## config.mk

```make
export PLATFORM = ihp-sg13g2
export DESIGN_NAME = mode_controller
export DESIGN_NICKNAME = d
export VERILOG_FILES = /design/src/rtl/clock_pkg.sv /design/src/rtl/btn_debounce.sv /design/src/rtl/mode_controller.sv
export SDC_FILE = /design/constraint.sdc
export NUM_CORES = 1
export LEC_CHECK = 0
export BUFFER_PORTS_ARGS = -buffer_cell sg13g2_buf_2
export CAP_MARGIN = 0
export CORE_MARGIN = 24
export CORE_UTILIZATION = 45
export CTS_CLUSTER_SIZE = 7
export DETAILED_ROUTE_END_ITERATION = 7
export PLACE_DENSITY = 0.73
export SYNTH_ARGS = -nofsm -noshare
export SYNTH_HDL_FRONTEND = slang
export SYNTH_SLANG_ARGS = --single-unit
```

## constraint.sdc

```tcl
create_clock -name clk -period 1.2 [get_ports clk]
set_input_delay 0.24 -clock clk [delete_from_list [all_inputs] [get_ports clk]]
set_output_delay 0.24 -clock clk [all_outputs]
set_load 0.05 [all_outputs]
```

## src/rtl/clock_pkg.sv

```systemverilog
// Shared definitions for the clock mode controller: mode encodings, digit-field layout, defaults.
// Honours MODE_CTRL_ALARM_EN (ALARM mode present when defined).
package clock_pkg;

    typedef enum logic [1:0] {
        MODE_CLOCK = 2'b00,
        MODE_SET   = 2'b01,
        MODE_ALARM = 2'b10,
        MODE_SW    = 2'b11
    } mode_t;

    localparam int DIGITS_W  = 24;
    localparam int DIGIT_W   = 4;
    localparam int HOUR1_LSB = 20;
    localparam int HOUR2_LSB = 16;
    localparam int MIN1_LSB  = 12;
    localparam int MIN2_LSB  = 8;
    localparam int SEC1_LSB  = 4;
    localparam int SEC2_LSB  = 0;

    localparam int DEBOUNCE_CYCLES_DEF = 16;
    localparam int TIMEOUT_CYCLES_DEF  = 1024;

    function automatic mode_t next_mode(input mode_t m);
        case (m)
            MODE_CLOCK: next_mode = MODE_SET;
`ifdef MODE_CTRL_ALARM_EN
            MODE_SET:   next_mode = MODE_ALARM;
            MODE_ALARM: next_mode = MODE_SW;
`else
            MODE_SET:   next_mode = MODE_SW;
`endif
            default:    next_mode = MODE_CLOCK;
        endcase
    endfunction

endpackage

```

## src/rtl/btn_debounce.sv

```systemverilog
// Two-flop synchronizer plus press/release debouncer emitting one pulse per accepted press.
// Comes out of reset in the "pressed" state so a button held through reset needs a full release first.
module btn_debounce
    import clock_pkg::*;
#(
    parameter int DEBOUNCE_CYCLES = DEBOUNCE_CYCLES_DEF
) (
    input  logic clk,
    input  logic reset,
    input  logic raw,
    output logic pulse
);

    localparam int CW = $clog2(DEBOUNCE_CYCLES + 1);
    localparam logic [CW-1:0] RELOAD = CW'(DEBOUNCE_CYCLES - 1);

    logic [1:0]    sync;
    logic [1:0]    vld;
    logic          pressed;
    logic [CW-1:0] cnt;
    logic          level;
    logic          moving;

    assign level  = sync[1];
    // Only count once the synchronizer holds real samples and the level opposes the current state.
    assign moving = vld[1] && (level != pressed);

    always_ff @(posedge clk) begin
        if (reset) begin
            sync    <= '0;
            vld     <= '0;
            pressed <= 1'b1;
            cnt     <= RELOAD;
            pulse   <= 1'b0;
        end else begin
            sync  <= {sync[0], raw};
            vld   <= {vld[0], 1'b1};
            pulse <= 1'b0;
            if (!moving) begin
                cnt <= RELOAD;
            end else if (cnt == '0) begin
                cnt     <= RELOAD;
                pressed <= ~pressed;
                pulse   <= ~pressed;
            end else begin
                cnt <= cnt - 1'b1;
            end
        end
    end

endmodule

```

## src/rtl/mode_controller.sv

```systemverilog
// Mode sequencer for the digital clock: debounced buttons, mode FSM with SET idle abort, routing, display mux.
// Optional ALARM mode enabled by defining MODE_CTRL_ALARM_EN.
//
//   state      | meaning
//   MODE_CLOCK | running clock shown, buttons dropped
//   MODE_SET   | editing time; leaving by mode press commits, idle timeout aborts
//   MODE_ALARM | alarm editing (only with MODE_CTRL_ALARM_EN)
//   MODE_SW    | stopwatch
module mode_controller
    import clock_pkg::*;
#(
    parameter int DEBOUNCE_CYCLES = DEBOUNCE_CYCLES_DEF,
    parameter int TIMEOUT_CYCLES  = TIMEOUT_CYCLES_DEF
) (
    input  logic                clk,
    input  logic                reset,
    input  logic                btn_mode_raw,
    input  logic [2:0]          btn_raw,
    input  logic [DIGITS_W-1:0] time_digits,
    input  logic [DIGITS_W-1:0] set_digits,
    input  logic [DIGITS_W-1:0] alarm_digits,
    input  logic [DIGITS_W-1:0] sw_digits,
    output logic [1:0]          mode,
    output logic [2:0]          set_btn,
    output logic [2:0]          alarm_btn,
    output logic [2:0]          sw_btn,
    output logic                load_time,
    output logic [DIGITS_W-1:0] disp_digits
);

    localparam int TW = $clog2(TIMEOUT_CYCLES + 1);
    localparam logic [TW-1:0] IDLE_RELOAD = TW'(TIMEOUT_CYCLES - 1);

    mode_t               state_q, state_d;
    logic [TW-1:0]       idle_q, idle_d;
    logic                load_d;
    logic [2:0]          set_d, alarm_d, sw_d;
    logic [DIGITS_W-1:0] disp_d;
    logic                mode_p;
    logic [2:0]          btn_p;

    btn_debounce #(.DEBOUNCE_CYCLES(DEBOUNCE_CYCLES)) u_db_mode (
        .clk   (clk),
        .reset (reset),
        .raw   (btn_mode_raw),
        .pulse (mode_p)
    );

    for (genvar i = 0; i < 3; i++) begin : g_db_btn
        btn_debounce #(.DEBOUNCE_CYCLES(DEBOUNCE_CYCLES)) u_db (
            .clk   (clk),
            .reset (reset),
            .raw   (btn_raw[i]),
            .pulse (btn_p[i])
        );
    end

    always_comb begin
        state_d = state_q;
        idle_d  = idle_q;
        load_d  = 1'b0;
        set_d   = '0;
        alarm_d = '0;
        sw_d    = '0;
        disp_d  = time_digits;

        // A mode press pre-empts any button press landing in the same cycle.
        if (mode_p) begin
            state_d = next_mode(state_q);
            load_d  = (state_q == MODE_SET);
            idle_d  = IDLE_RELOAD;
        end else begin
            case (state_q)
                MODE_SET: begin
                    set_d = btn_p;
                    if (btn_p != '0)
                        idle_d = IDLE_RELOAD;
                    else if (idle_q == '0)
                        state_d = MODE_CLOCK;
                    else
                        idle_d = idle_q - 1'b1;
                end
`ifdef MODE_CTRL_ALARM_EN
                MODE_ALARM: alarm_d = btn_p;
`endif
                MODE_SW:    sw_d = btn_p;
                default:    ;
            endcase
        end

        case (state_q)
            MODE_SET:   disp_d = set_digits;
`ifdef MODE_CTRL_ALARM_EN
            MODE_ALARM: disp_d = alarm_digits;
`endif
            MODE_SW:    disp_d = sw_digits;
            default:    disp_d = time_digits;
        endcase
    end

    always_ff @(posedge clk) begin
        if (reset) begin
            state_q     <= MODE_CLOCK;
            idle_q      <= IDLE_RELOAD;
            load_time   <= 1'b0;
            set_btn     <= '0;
            sw_btn      <= '0;
            disp_digits <= '0;
        end else begin
            state_q     <= state_d;
            idle_q      <= idle_d;
            load_time   <= load_d;
            set_btn     <= set_d;
            sw_btn      <= sw_d;
            disp_digits <= disp_d;
        end
    end

`ifdef MODE_CTRL_ALARM_EN
    always_ff @(posedge clk) begin
        if (reset)
            alarm_btn <= '0;
        else
            alarm_btn <= alarm_d;
    end
`else
    logic unused_alarm;
    assign unused_alarm = ^{alarm_digits, alarm_d};
    assign alarm_btn    = '0;
`endif

    assign mode = state_q;

endmodule

```

==> Yosys cells after proc, flatten, opt, wreduce, memory -nomap -nowiden <==
Index checks and enable logic that the tools add are counted.
{ "word_totals": {"register_bits": 88, "inputBits": 102, "out_inout_bits": 36} }
{ "classes": {"add_sub_neg": 5, "eq_ne": 8, "mux": 12, "n_bitwise": 15, "n_reduce_logical": 31} }
{ "op_table": {"columns": ["operator", "n"], "rows": [
  ["case mux 24 bit (2 select lines)", 1],
  ["OR reduction 3 bit", 10],
  ["two-way mux 11 bit", 2],
  ["zero test 5 bit", 4],
  ["subtractor 5 x 1 -> 5 bit (second input constant)", 4],
  ["inverter 1 bit", 15],
  ["zero test 11 bit", 1],
  ["subtractor 11 x 1 -> 11 bit (second input constant)", 1],
  ["AND reduction 2 bit", 5],
  ["two-way mux 2 bit", 4],
  ["logical AND 1 bit", 4],
  ["two-way mux 1 bit", 4],
  ["!= test 1 bit", 4],
  ["case mux 2 bit (2 select lines)", 1],
  ["nonzero test 2 bit", 2],
  ["OR reduction 2 bit", 2],
  ["AND reduction 3 bit", 1],
  ["nonzero test 3 bit", 1],
  ["== test 2 x 1 -> 1 bit (second input constant)", 1],
  ["== test 2 bit (second input constant)", 1],
  ["zero test 2 bit", 1],
  ["!= test 2 x 1 -> 1 bit (second input constant)", 1],
  ["!= test 2 bit (second input constant)", 1]
]} }

==> Longest topological paths before layout <==
Gate-level depths: netlist of the first run.
{ "logic_depth": {"word_depth": 5, "mapped_depth": 6, "depth_no_buf": 4} }

==> Modules after synthesis <==
A second synthesis of the first run with hierarchy kept.
{ "unflattened": {"cells_unflattened": 390, "area_unflattened_um2": 7371.8} }
{ "modules_own_cells": {"columns": ["module", "n_inst", "cells_each", "area_per_inst_um2", "seq_area_each_um2"], "rows": [
  ["mode_controller", 1, 250, 4231.1, 2155.5],
  ["btn_debounce (g_db_btn[0].u_db ...)", 3, 35, 783.8, 538.9],
  ["btn_debounce (u_db_mode)", 1, 35, 789.3, 538.9]
]} }

==> Least setup slack after synthesis of the first run <==
No wires, ideal clock.
{ "synth_timing": {"path_kind": "register -> register", "start": "register state_q[0] (netlist: mode[0])", "end": "register idle_q[6]", "setup_time_ns": 0.124, "t_arrival_ns": 1.028, "t_required_ns": 1.076, "setup_slack_ns": 0.048, "path_stages_with_launch": 7, "n_path_buf": 2, "path_cell_list": "dfrbpq_1 -> buf_1 -> nand2b_1 -> buf_2 -> nor3_1 -> and4_2 -> nor4_1"} }
{ "synth_via": {"elab_chain_cells": 2} }
{ "synth_lines": {"columns": ["item", "line_no", "rtl"], "rows": [
  ["start, declared", "mode_controller.sv:34", "mode_t state_q, state_d;"],
  ["start signal, assigned", "mode_controller.sv:110", "state_q <= state_d;"],
  ["== test 2 x 1 -> 1 bit", "mode_controller.sv:73", "case (state_q)"],
  ["AND reduction 2 bit (no line)", null, null],
  ["end signal, assigned", "mode_controller.sv:111", "idle_q <= idle_d;"],
  ["end, declared", "mode_controller.sv:35", "logic [TW-1:0] idle_q, idle_d;"]
]} }
No other way between the ends.
A chain may end at the register's enable or synchronous reset.

==> Worst setup path after layout of the first run <==
{ "layout_timing": {"start": "register state_q[1] (netlist: mode[1])", "end": "output port mode[1]"} }
{ "layout_lines": {"columns": ["item", "line_no", "rtl"], "rows": [
  ["end, declared", "mode_controller.sv:23", "output logic [1:0] mode,"]
]} }
No word-level cell between the ends.

==> summary.md, run 1 <==
| Metric | Value |
|---|---|
| Kind of critical path | `reg2out` |
| Worst min path class | `in2reg` |
| Worst Setup SP | `mode[1]$_SDFFE_PP0P_` |
| Tap cell count | `0` |
| DR vias/cell | `5.15` |
| Initial antenna violation count | `0` |
| Clock transition at path regs | `0.03 ns` |
| Post-DRT Antenna Nets | `0` |
| Max Fclk | `0.890 GHz` |
| DRC | `0` |
| Total GRT Usage | `6.60%` |
| Max-fanout violation count | `1` |
| Max rail drop VDD | `8.77 mV` |
| # placed instances | `577` |
| Worst Setup Start Kind | `flop` |
| Routed wl Metal4 | `roughly 250 microns` |
| Final Net Count | `698` |
| Unrepaired setup endpoints after global routing | `no` |
| Failing checks | `max-fanout violations` |
| Final setup violation count | `0` |
| R2R Setup Slk | `around 0.11 ns` |
| WL Metal3 | `between 4 and 5 mm` |
| Min Hold Slack | `~0.053 ns` |
| Clock Latency Late Sink | `0.34 ns` |
| Worst EP arrival | `0.88 ns` |
| Yosys top cell area share | `58.0%` |
| Max-cap viol count | `0` |
| Post-Syn Area | `6930 sq um` |
| Synth warnings | `1` |
| Starting Density | `between 40% and 50%` |
| Htree depth | `4` |
| Port bufs | `110` |
| Largest area contributor in the netlist | `dfrbpq_1` |
| Crit-path max FO | `7` |
| Synth Instances | `372` |
| Layout Cell Area excl Fill | `9100 sq um` |
| Power, Total | `a little under 6 mW` |
| DIE AREA | `29600 sq um` |
| CP Capture Type | `output pin` |
| Non-filler cells, final | `608` |
| Slew @ Worst Pin | `0.318 ns` |
| Final slew viol count | `0` |
| Clock sinks | `82` |
| Pin count of the biggest net entering global routing | `17` |
| Synthesized flop and latch total | `82` |
| Number of cell rows | `32` |
| Layout cell share with drive strength beyond 1 | `a little under a quarter` |
| DR vias | `3130` |
| Final Skew | `0.00305 ns` |
| DRT Metal2 WL | `between 9 and 10 mm` |
| Vias in the first global route | `about 3200` |
| CTS tree | `built` |
| R2R Path End | `idle_q[6]$_SDFFE_PP1P_` |
| Top post-synthesis cells by area | `dfrbpq_1 (58%), mux2_1 (6.3%), a21oi_1 (5.0%), nor2b_1 (4.5%), nor2_1 (3.1%)` |
| Total CTS buffers | `17` |
| Drt first pass iters | `4` |
| Status | `finished with violations` |
| Initial DRC Count | `164` |
| Reg2Reg Depth | `6` |
| Period utilization | `93.6%` |
| DIE WIDTH | `172 microns` |
| I/O pin count | `approximately 140` |
| Routed length per instance | `around 23 microns` |
| Fin. Hold Viols | `0` |
| Clock Tree Buf Depth | `2` |
| Die Ht | `172 microns` |
| Placed instance area | `~8600 sq um` |
| Register area share after synthesis | `58.0%` |
| Total leakage power | `413 nW` |
| Root Buffer | `buf_4` |
| Global-route wire length before repair | `21.4 mm` |
| Distinct cells, synth | `31` |
| Post-CTS setup buffer count | `0` |
| Power density cells | `roughly 630 nW/um^2` |
| Inserted Diodes | `0` |
| HPWL after DPL | `about 11 mm` |
| Avg Inst Size Synth | `18.6 sq um` |
| Final WL | `13.8 mm` |
| Minimum clock period | `around 1.1 ns` |
| Worst Setup EP | `mode[1]` |
| RR Startpoint | `idle_q[5]$_SDFFE_PP1P_` |
| GPL Wtd Cong | `0.496` |
| Slew headroom | `between 80 and 90%` |
| Req. time, crit path | `0.96 ns` |
| Core Area | `15000 sq um` |
| Total gr overflow | `0` |
| Setup_tns | `0 ns` |
| Layout area overhead | `31.4%` |
## how the worst min path moves through the flow
| stage | cells after the start | start | end |
|---|---|---|---|
| 2_1_floorplan | 1 | g_db_btn[0].u_db.sync[0]$_SDFF_PP0_ | g_db_btn[0].u_db.sync[1]$_SDFF_PP0_ |
| 3_3_place_gp | 1 | u_db_mode.sync[0]$_SDFF_PP0_ | u_db_mode.sync[1]$_SDFF_PP0_ |
| 3_5_place_dp | 1 | g_db_btn[0].u_db.sync[0]$_SDFF_PP0_ | g_db_btn[0].u_db.sync[1]$_SDFF_PP0_ |
| 4_1_cts | 2 | btn_raw[0] | g_db_btn[0].u_db.sync[0]$_SDFF_PP0_ |
| 5_1_grt | 2 | btn_raw[2] | g_db_btn[2].u_db.sync[0]$_SDFF_PP0_ |
| 6_report | 2 | btn_raw[2] | g_db_btn[2].u_db.sync[0]$_SDFF_PP0_ |
## through the flow
stage,worst slack [ns],util (%)
after floorplan,0.0478,-
after global placement,0.137,57.4
after detailed placement,0.0905,57.4
after CTS,0.0107,60.6
after global routing,0.00151,60.7
final,0.0769,60.7
## registers in the layout (all words and copies together), names as in the netlist, 2 cells and up
| name | count |
|---|---|
| disp_digits | 24 |
| g_db_btn.u_db.cnt | 15 |
| idle_q | 11 |
| g_db_btn.u_db.sync | 6 |
| u_db_mode.cnt | 5 |
| g_db_btn.u_db.pressed | 3 |
| g_db_btn.u_db.pulse | 3 |
| set_btn | 3 |
| sw_btn | 3 |
| mode | 2 |
| u_db_mode.sync | 2 |
## critical path, stage by stage, from the launching register on
cell and delay (ns):
dfrbpq_2 0.22, buf_4 0.13, buf_4 0.11, buf_8 0.09
## synth_stat cells
cell type and count:
nor4_2 3, a21oi_1 38, a22oi_1 3, nand4_1 1, nand2_1 20, mux2_1 24
nand2b_1 15, or3_1 6, buf_1 14, buf_4 2, nand3_1 18, or2_1 1
and4_1 1, nor2b_1 34, buf_2 6, xor2_1 4, or3_2 1, o21ai_1 13
nor2_1 30, tiehi 1, nand2_2 1, nor4_1 11, and3_1 7, dfrbpq_1 82
tielo 1, nor3_2 2, inv_1 8, and4_2 2, nor3_1 13, or4_1 4
and2_1 6
## cells in the final DEF (no fill, tap or decap), types with 2 or more instances in the layout
cell type,Yosys,layout
nor4_1,11,11
tiehi,1,82
o21ai_1,13,13
xor2_1,4,4
and4_2,2,2
or4_1,4,4
and2_1,6,6
a21oi_1,38,38
buf_4,2,4
mux2_1,24,24
and3_1,7,7
dfrbpq_1,82,80
nand2b_1,15,15
nand3_1,18,18
inv_1,8,22
nor4_2,3,3
nor3_1,13,13
nor2b_1,34,34
nor2_1,30,30
dfrbpq_2,0,2
or3_1,6,6
buf_8,0,17
buf_1,14,29
tielo,1,3
nor3_2,2,2
nand2_1,20,20
a22oi_1,3,3
buf_2,6,111
## logic make-up (layout without fill, tap and decap cells)
kind of cell    count (synthesis)  after routing  synth area share (%)
flops                          82             82                  58.0
other cells                     2             85                 0.210
compound gates                 54             54                  7.15
buf+inv                        30            183                  3.30
mux                            24             24                  6.29
xor+xnor                        4              4                 0.838
simple gates                  176            176                  24.2
## timing repair
item	4_1_cts	5_1_grt
endpoints found under the setup margin	2	4
hold buffers	0	0
gates resized for setup	6	4
## per-layer routing
| layer | share of wire (%) | global-route usage [%] | up-vias |
|---|---|---|---|
| Metal1 | - | - | 1722 |
| Metal2 | 66 | 20.0 | 1345 |
| Metal3 | 33 | 7.79 | 63 |
| Metal4 | 1.8 | 0.0154 | 0 |
| Metal5 | 0 | 0 | - |
## power breakdown
| group | switching [mW] | internal (mW) |
|---|---|---|
| combinational | 0.205 | 0.150 |
| sequential | 0.0220 | 3.63 |
| clock | 0.718 | 1.04 |
| total | 0.945 | 4.82 |
## final cells by class
class                   instances  area [sq um]
inverters                       8          43.5
repair buffers                144          1280
clock buffers                  17           392
tie cells                      85           617
flip-flops and latches         82          4020
multi-input cells             258          2670
clock inverters                14          76.2
fillers                       808          5880
Power figures use the tool's default switching activity.
==> run 2, diff against run 1 <==
--- a/config.mk
+++ b/config.mk
@@ -12,6 +12,7 @@
 export CTS_CLUSTER_SIZE = 7
 export DETAILED_ROUTE_END_ITERATION = 7
 export PLACE_DENSITY = 0.73
+export RECOVER_POWER = 50
 export SYNTH_ARGS = -nofsm -noshare
 export SYNTH_HDL_FRONTEND = slang
 export SYNTH_SLANG_ARGS = --single-unit
==> run 2 against run 1 <==
Effect of this change:
- fmax up 0.16%
- utilization down 0.27 points
- via count about the same
- count of clock-buffer cells in the layout unchanged
- wire length down 0.19%
- the flow still finishes with violations (max-fanout violations)
- flip-flop and latch count unchanged
==> summary.md, run 2 (synthesis results as in run 1) <==
| Metric | Value |
|---|---|
| Status | `finished with violations` |
| Failing checks | `max-fanout violations` |
| Most flops, register | `disp_digits` |
| I/O pin count | `approximately 140` |
| Most common cell after layout, fill and taps aside | `buf_2` |
| DRT Metal2 WL | `approximately 9 mm` |
| Htree depth | `4` |
| Final setup violation count | `0` |
| Layout cell share with drive strength beyond 1 | `20.6%` |
| Core Area | `roughly 15000 sq um` |
| Minimum clock period | `1.12 ns` |
| Final slew viol count | `0` |
| DIE WIDTH | `between 150 and 200 microns` |
| Total GRT Usage | `under 10%` |
| Global-route wire length before repair | `approximately 21 mm` |
| Max-fanout violation count | `1` |
| Crit-path max FO | `7` |
| Final WL | `about 14 mm` |
| Initial DRC Count | `187` |
| Starting Density | `46.2%` |
| Max Fclk | `0.892 GHz` |
| Power, Total | `5.77 mW` |
| CTS tree | `built` |
| Routed wl Metal4 | `263 microns` |
| Max rail drop VDD | `slightly above 9 mV` |
| Unrepaired setup endpoints after global routing | `no` |
| Post-DRT Antenna Nets | `0` |
| Slew @ Worst Pin | `0.317 ns` |
| Die Ht | `172 microns` |
| Clock Latency Late Sink | `0.34 ns` |
| Pin count of the biggest net entering global routing | `17` |
| HPWL after DPL | `~11 mm` |
| Setup_tns | `0 ns` |
| Power density cells | `roughly 640 nW/um^2` |
| CP Capture Type | `output pin` |
| Max reg flops | `24` |
| DR vias | `3128` |
| Slew headroom | `87.4%` |
| Fin. Hold Viols | `0` |
| Clock Tree Buf Depth | `2` |
| Worst Setup Start Kind | `flop` |
| Root Buffer | `buf_4` |
| Initial antenna violation count | `0` |
| Final Skew | `0.00284 ns` |
| Port bufs | `110` |
| Setup slack after layout | `0.0787 ns` |
| Worst min path class | `in2reg` |
| Max-cap viol count | `0` |
| FILL cells | `819` |
| Period utilization | `93.4%` |
| Worst EP arrival | `0.88 ns` |
| DIE AREA | `29600 sq um` |
| Final Net Count | `698` |
| Clock transition at path regs | `0.03 ns` |
| Routed length per instance | `22.7 microns` |
| DRC | `0` |
| Total CTS buffers | `17` |
| Hold depth | `2` |
| Cts hold-fix bufs | `0` |
| Vias in the first global route | `3191` |
| Tap cell count | `0` |
| Drt first pass iters | `4` |
| Kind of critical path | `reg2out` |
| Inserted Diodes | `0` |
| DR vias/cell | `5.14` |
| Total leakage power | `412 nW` |
| WL Metal3 | `4.49 mm` |
| Req. time, crit path | `0.96 ns` |
| Clock sinks | `82` |
| Total gr overflow | `0` |
| Dpl ws | `~0.090 ns` |
| Layout area overhead | `30.8%` |
| GPL Wtd Cong | `0.496` |
| Number of cell rows | `32` |
| Most frequent cells in the layout | `buf_2 (95), tiehi (82), dfrbpq_1 (80)` |
| Largest regs | `disp_digits: 24 flops, g_db_btn.u_db.cnt: 15 flops, idle_q: 11 flops` |
| Reg2Reg Depth | `6` |
==> run 2: cell count changes in the layout (fill, tap and decap cells not counted) <==
cell and change:
buf_1 +17, nand2_1 +1, buf_2 -16, nand2_2 -1, buf_4 -1
==> run 2: final cells by class <==
class	instances	area, sq um	share of cell area [%]
Multi-Input combinational cell	258	2660	29.4
Timing Repair Buffer	144	1250	13.8
Sequential cell	82	4020	44.4
Clock buffer	17	392	4.33
Clock inverter	14	76.2	0.841
Inverter	8	43.5	0.481
Tie cell	85	617	6.81
==> run 2: routing by layer <==
metal / vias up / track usage [%] / share of wire, %
Metal4: 0 / 0.0154 / 1.9
Metal5: - / 0 / 0
Metal1: 1721 / - / -
Metal2: 1346 / 20.0 / 66
Metal3: 61 / 7.79 / 33
==> run 2: power by group <==
| group | switching [mW] | total, mW | internal, mW |
|---|---|---|---|
| sequential | 0.0214 | 3.65 | 3.63 |
| clock | 0.720 | 1.76 | 1.04 |
| combinational | 0.205 | 0.351 | 0.146 |
==> run 2: stage by stage <==
stage | instances | hold slack, ns | instance area, sq um | util [%]
6_report | 608 | 0.0521 | 9060 | 60.5
5_1_grt | 608 | 0.0232 | 9060 | 60.5
4_1_cts | 608 | 0.0379 | 9080 | 60.6
3_5_place_dp | 577 | 0.251 | 8590 | 57.4
3_3_place_gp | 577 | 0.248 | 8590 | 57.4
2_1_floorplan | 455 | 0.246 | 7530 | -
==> run 2: what timing repair did <==
item,in CTS,in global routing
endpoints found under the hold margin,0,0
gates resized for setup,6,4
setup buffers,0,0
setup endpoints to repair,2,4
==> run 2: worst max-delay path, cell delays in order, from the launching register on <==
cell and delay (ns):
dfrbpq_2 0.22, buf_4 0.13, buf_4 0.11, buf_8 0.09
==> run 2: final timing paths <==
check | from | to | slack (ns)
worst max-delay path | mode[1]$_SDFFE_PP0P_ | mode[1] | 0.08
worst min-delay path | btn_raw[0] | g_db_btn[0].u_db.sync[0]$_SDFF_PP0_ | 0.05
worst max register to register | idle_q[1]$_SDFFE_PP1P_ | idle_q[6]$_SDFFE_PP1P_ | 0.11
worst min register to register | g_db_btn[0].u_db.sync[0]$_SDFF_PP0_ | g_db_btn[0].u_db.sync[1]$_SDFF_PP0_ | 0.26
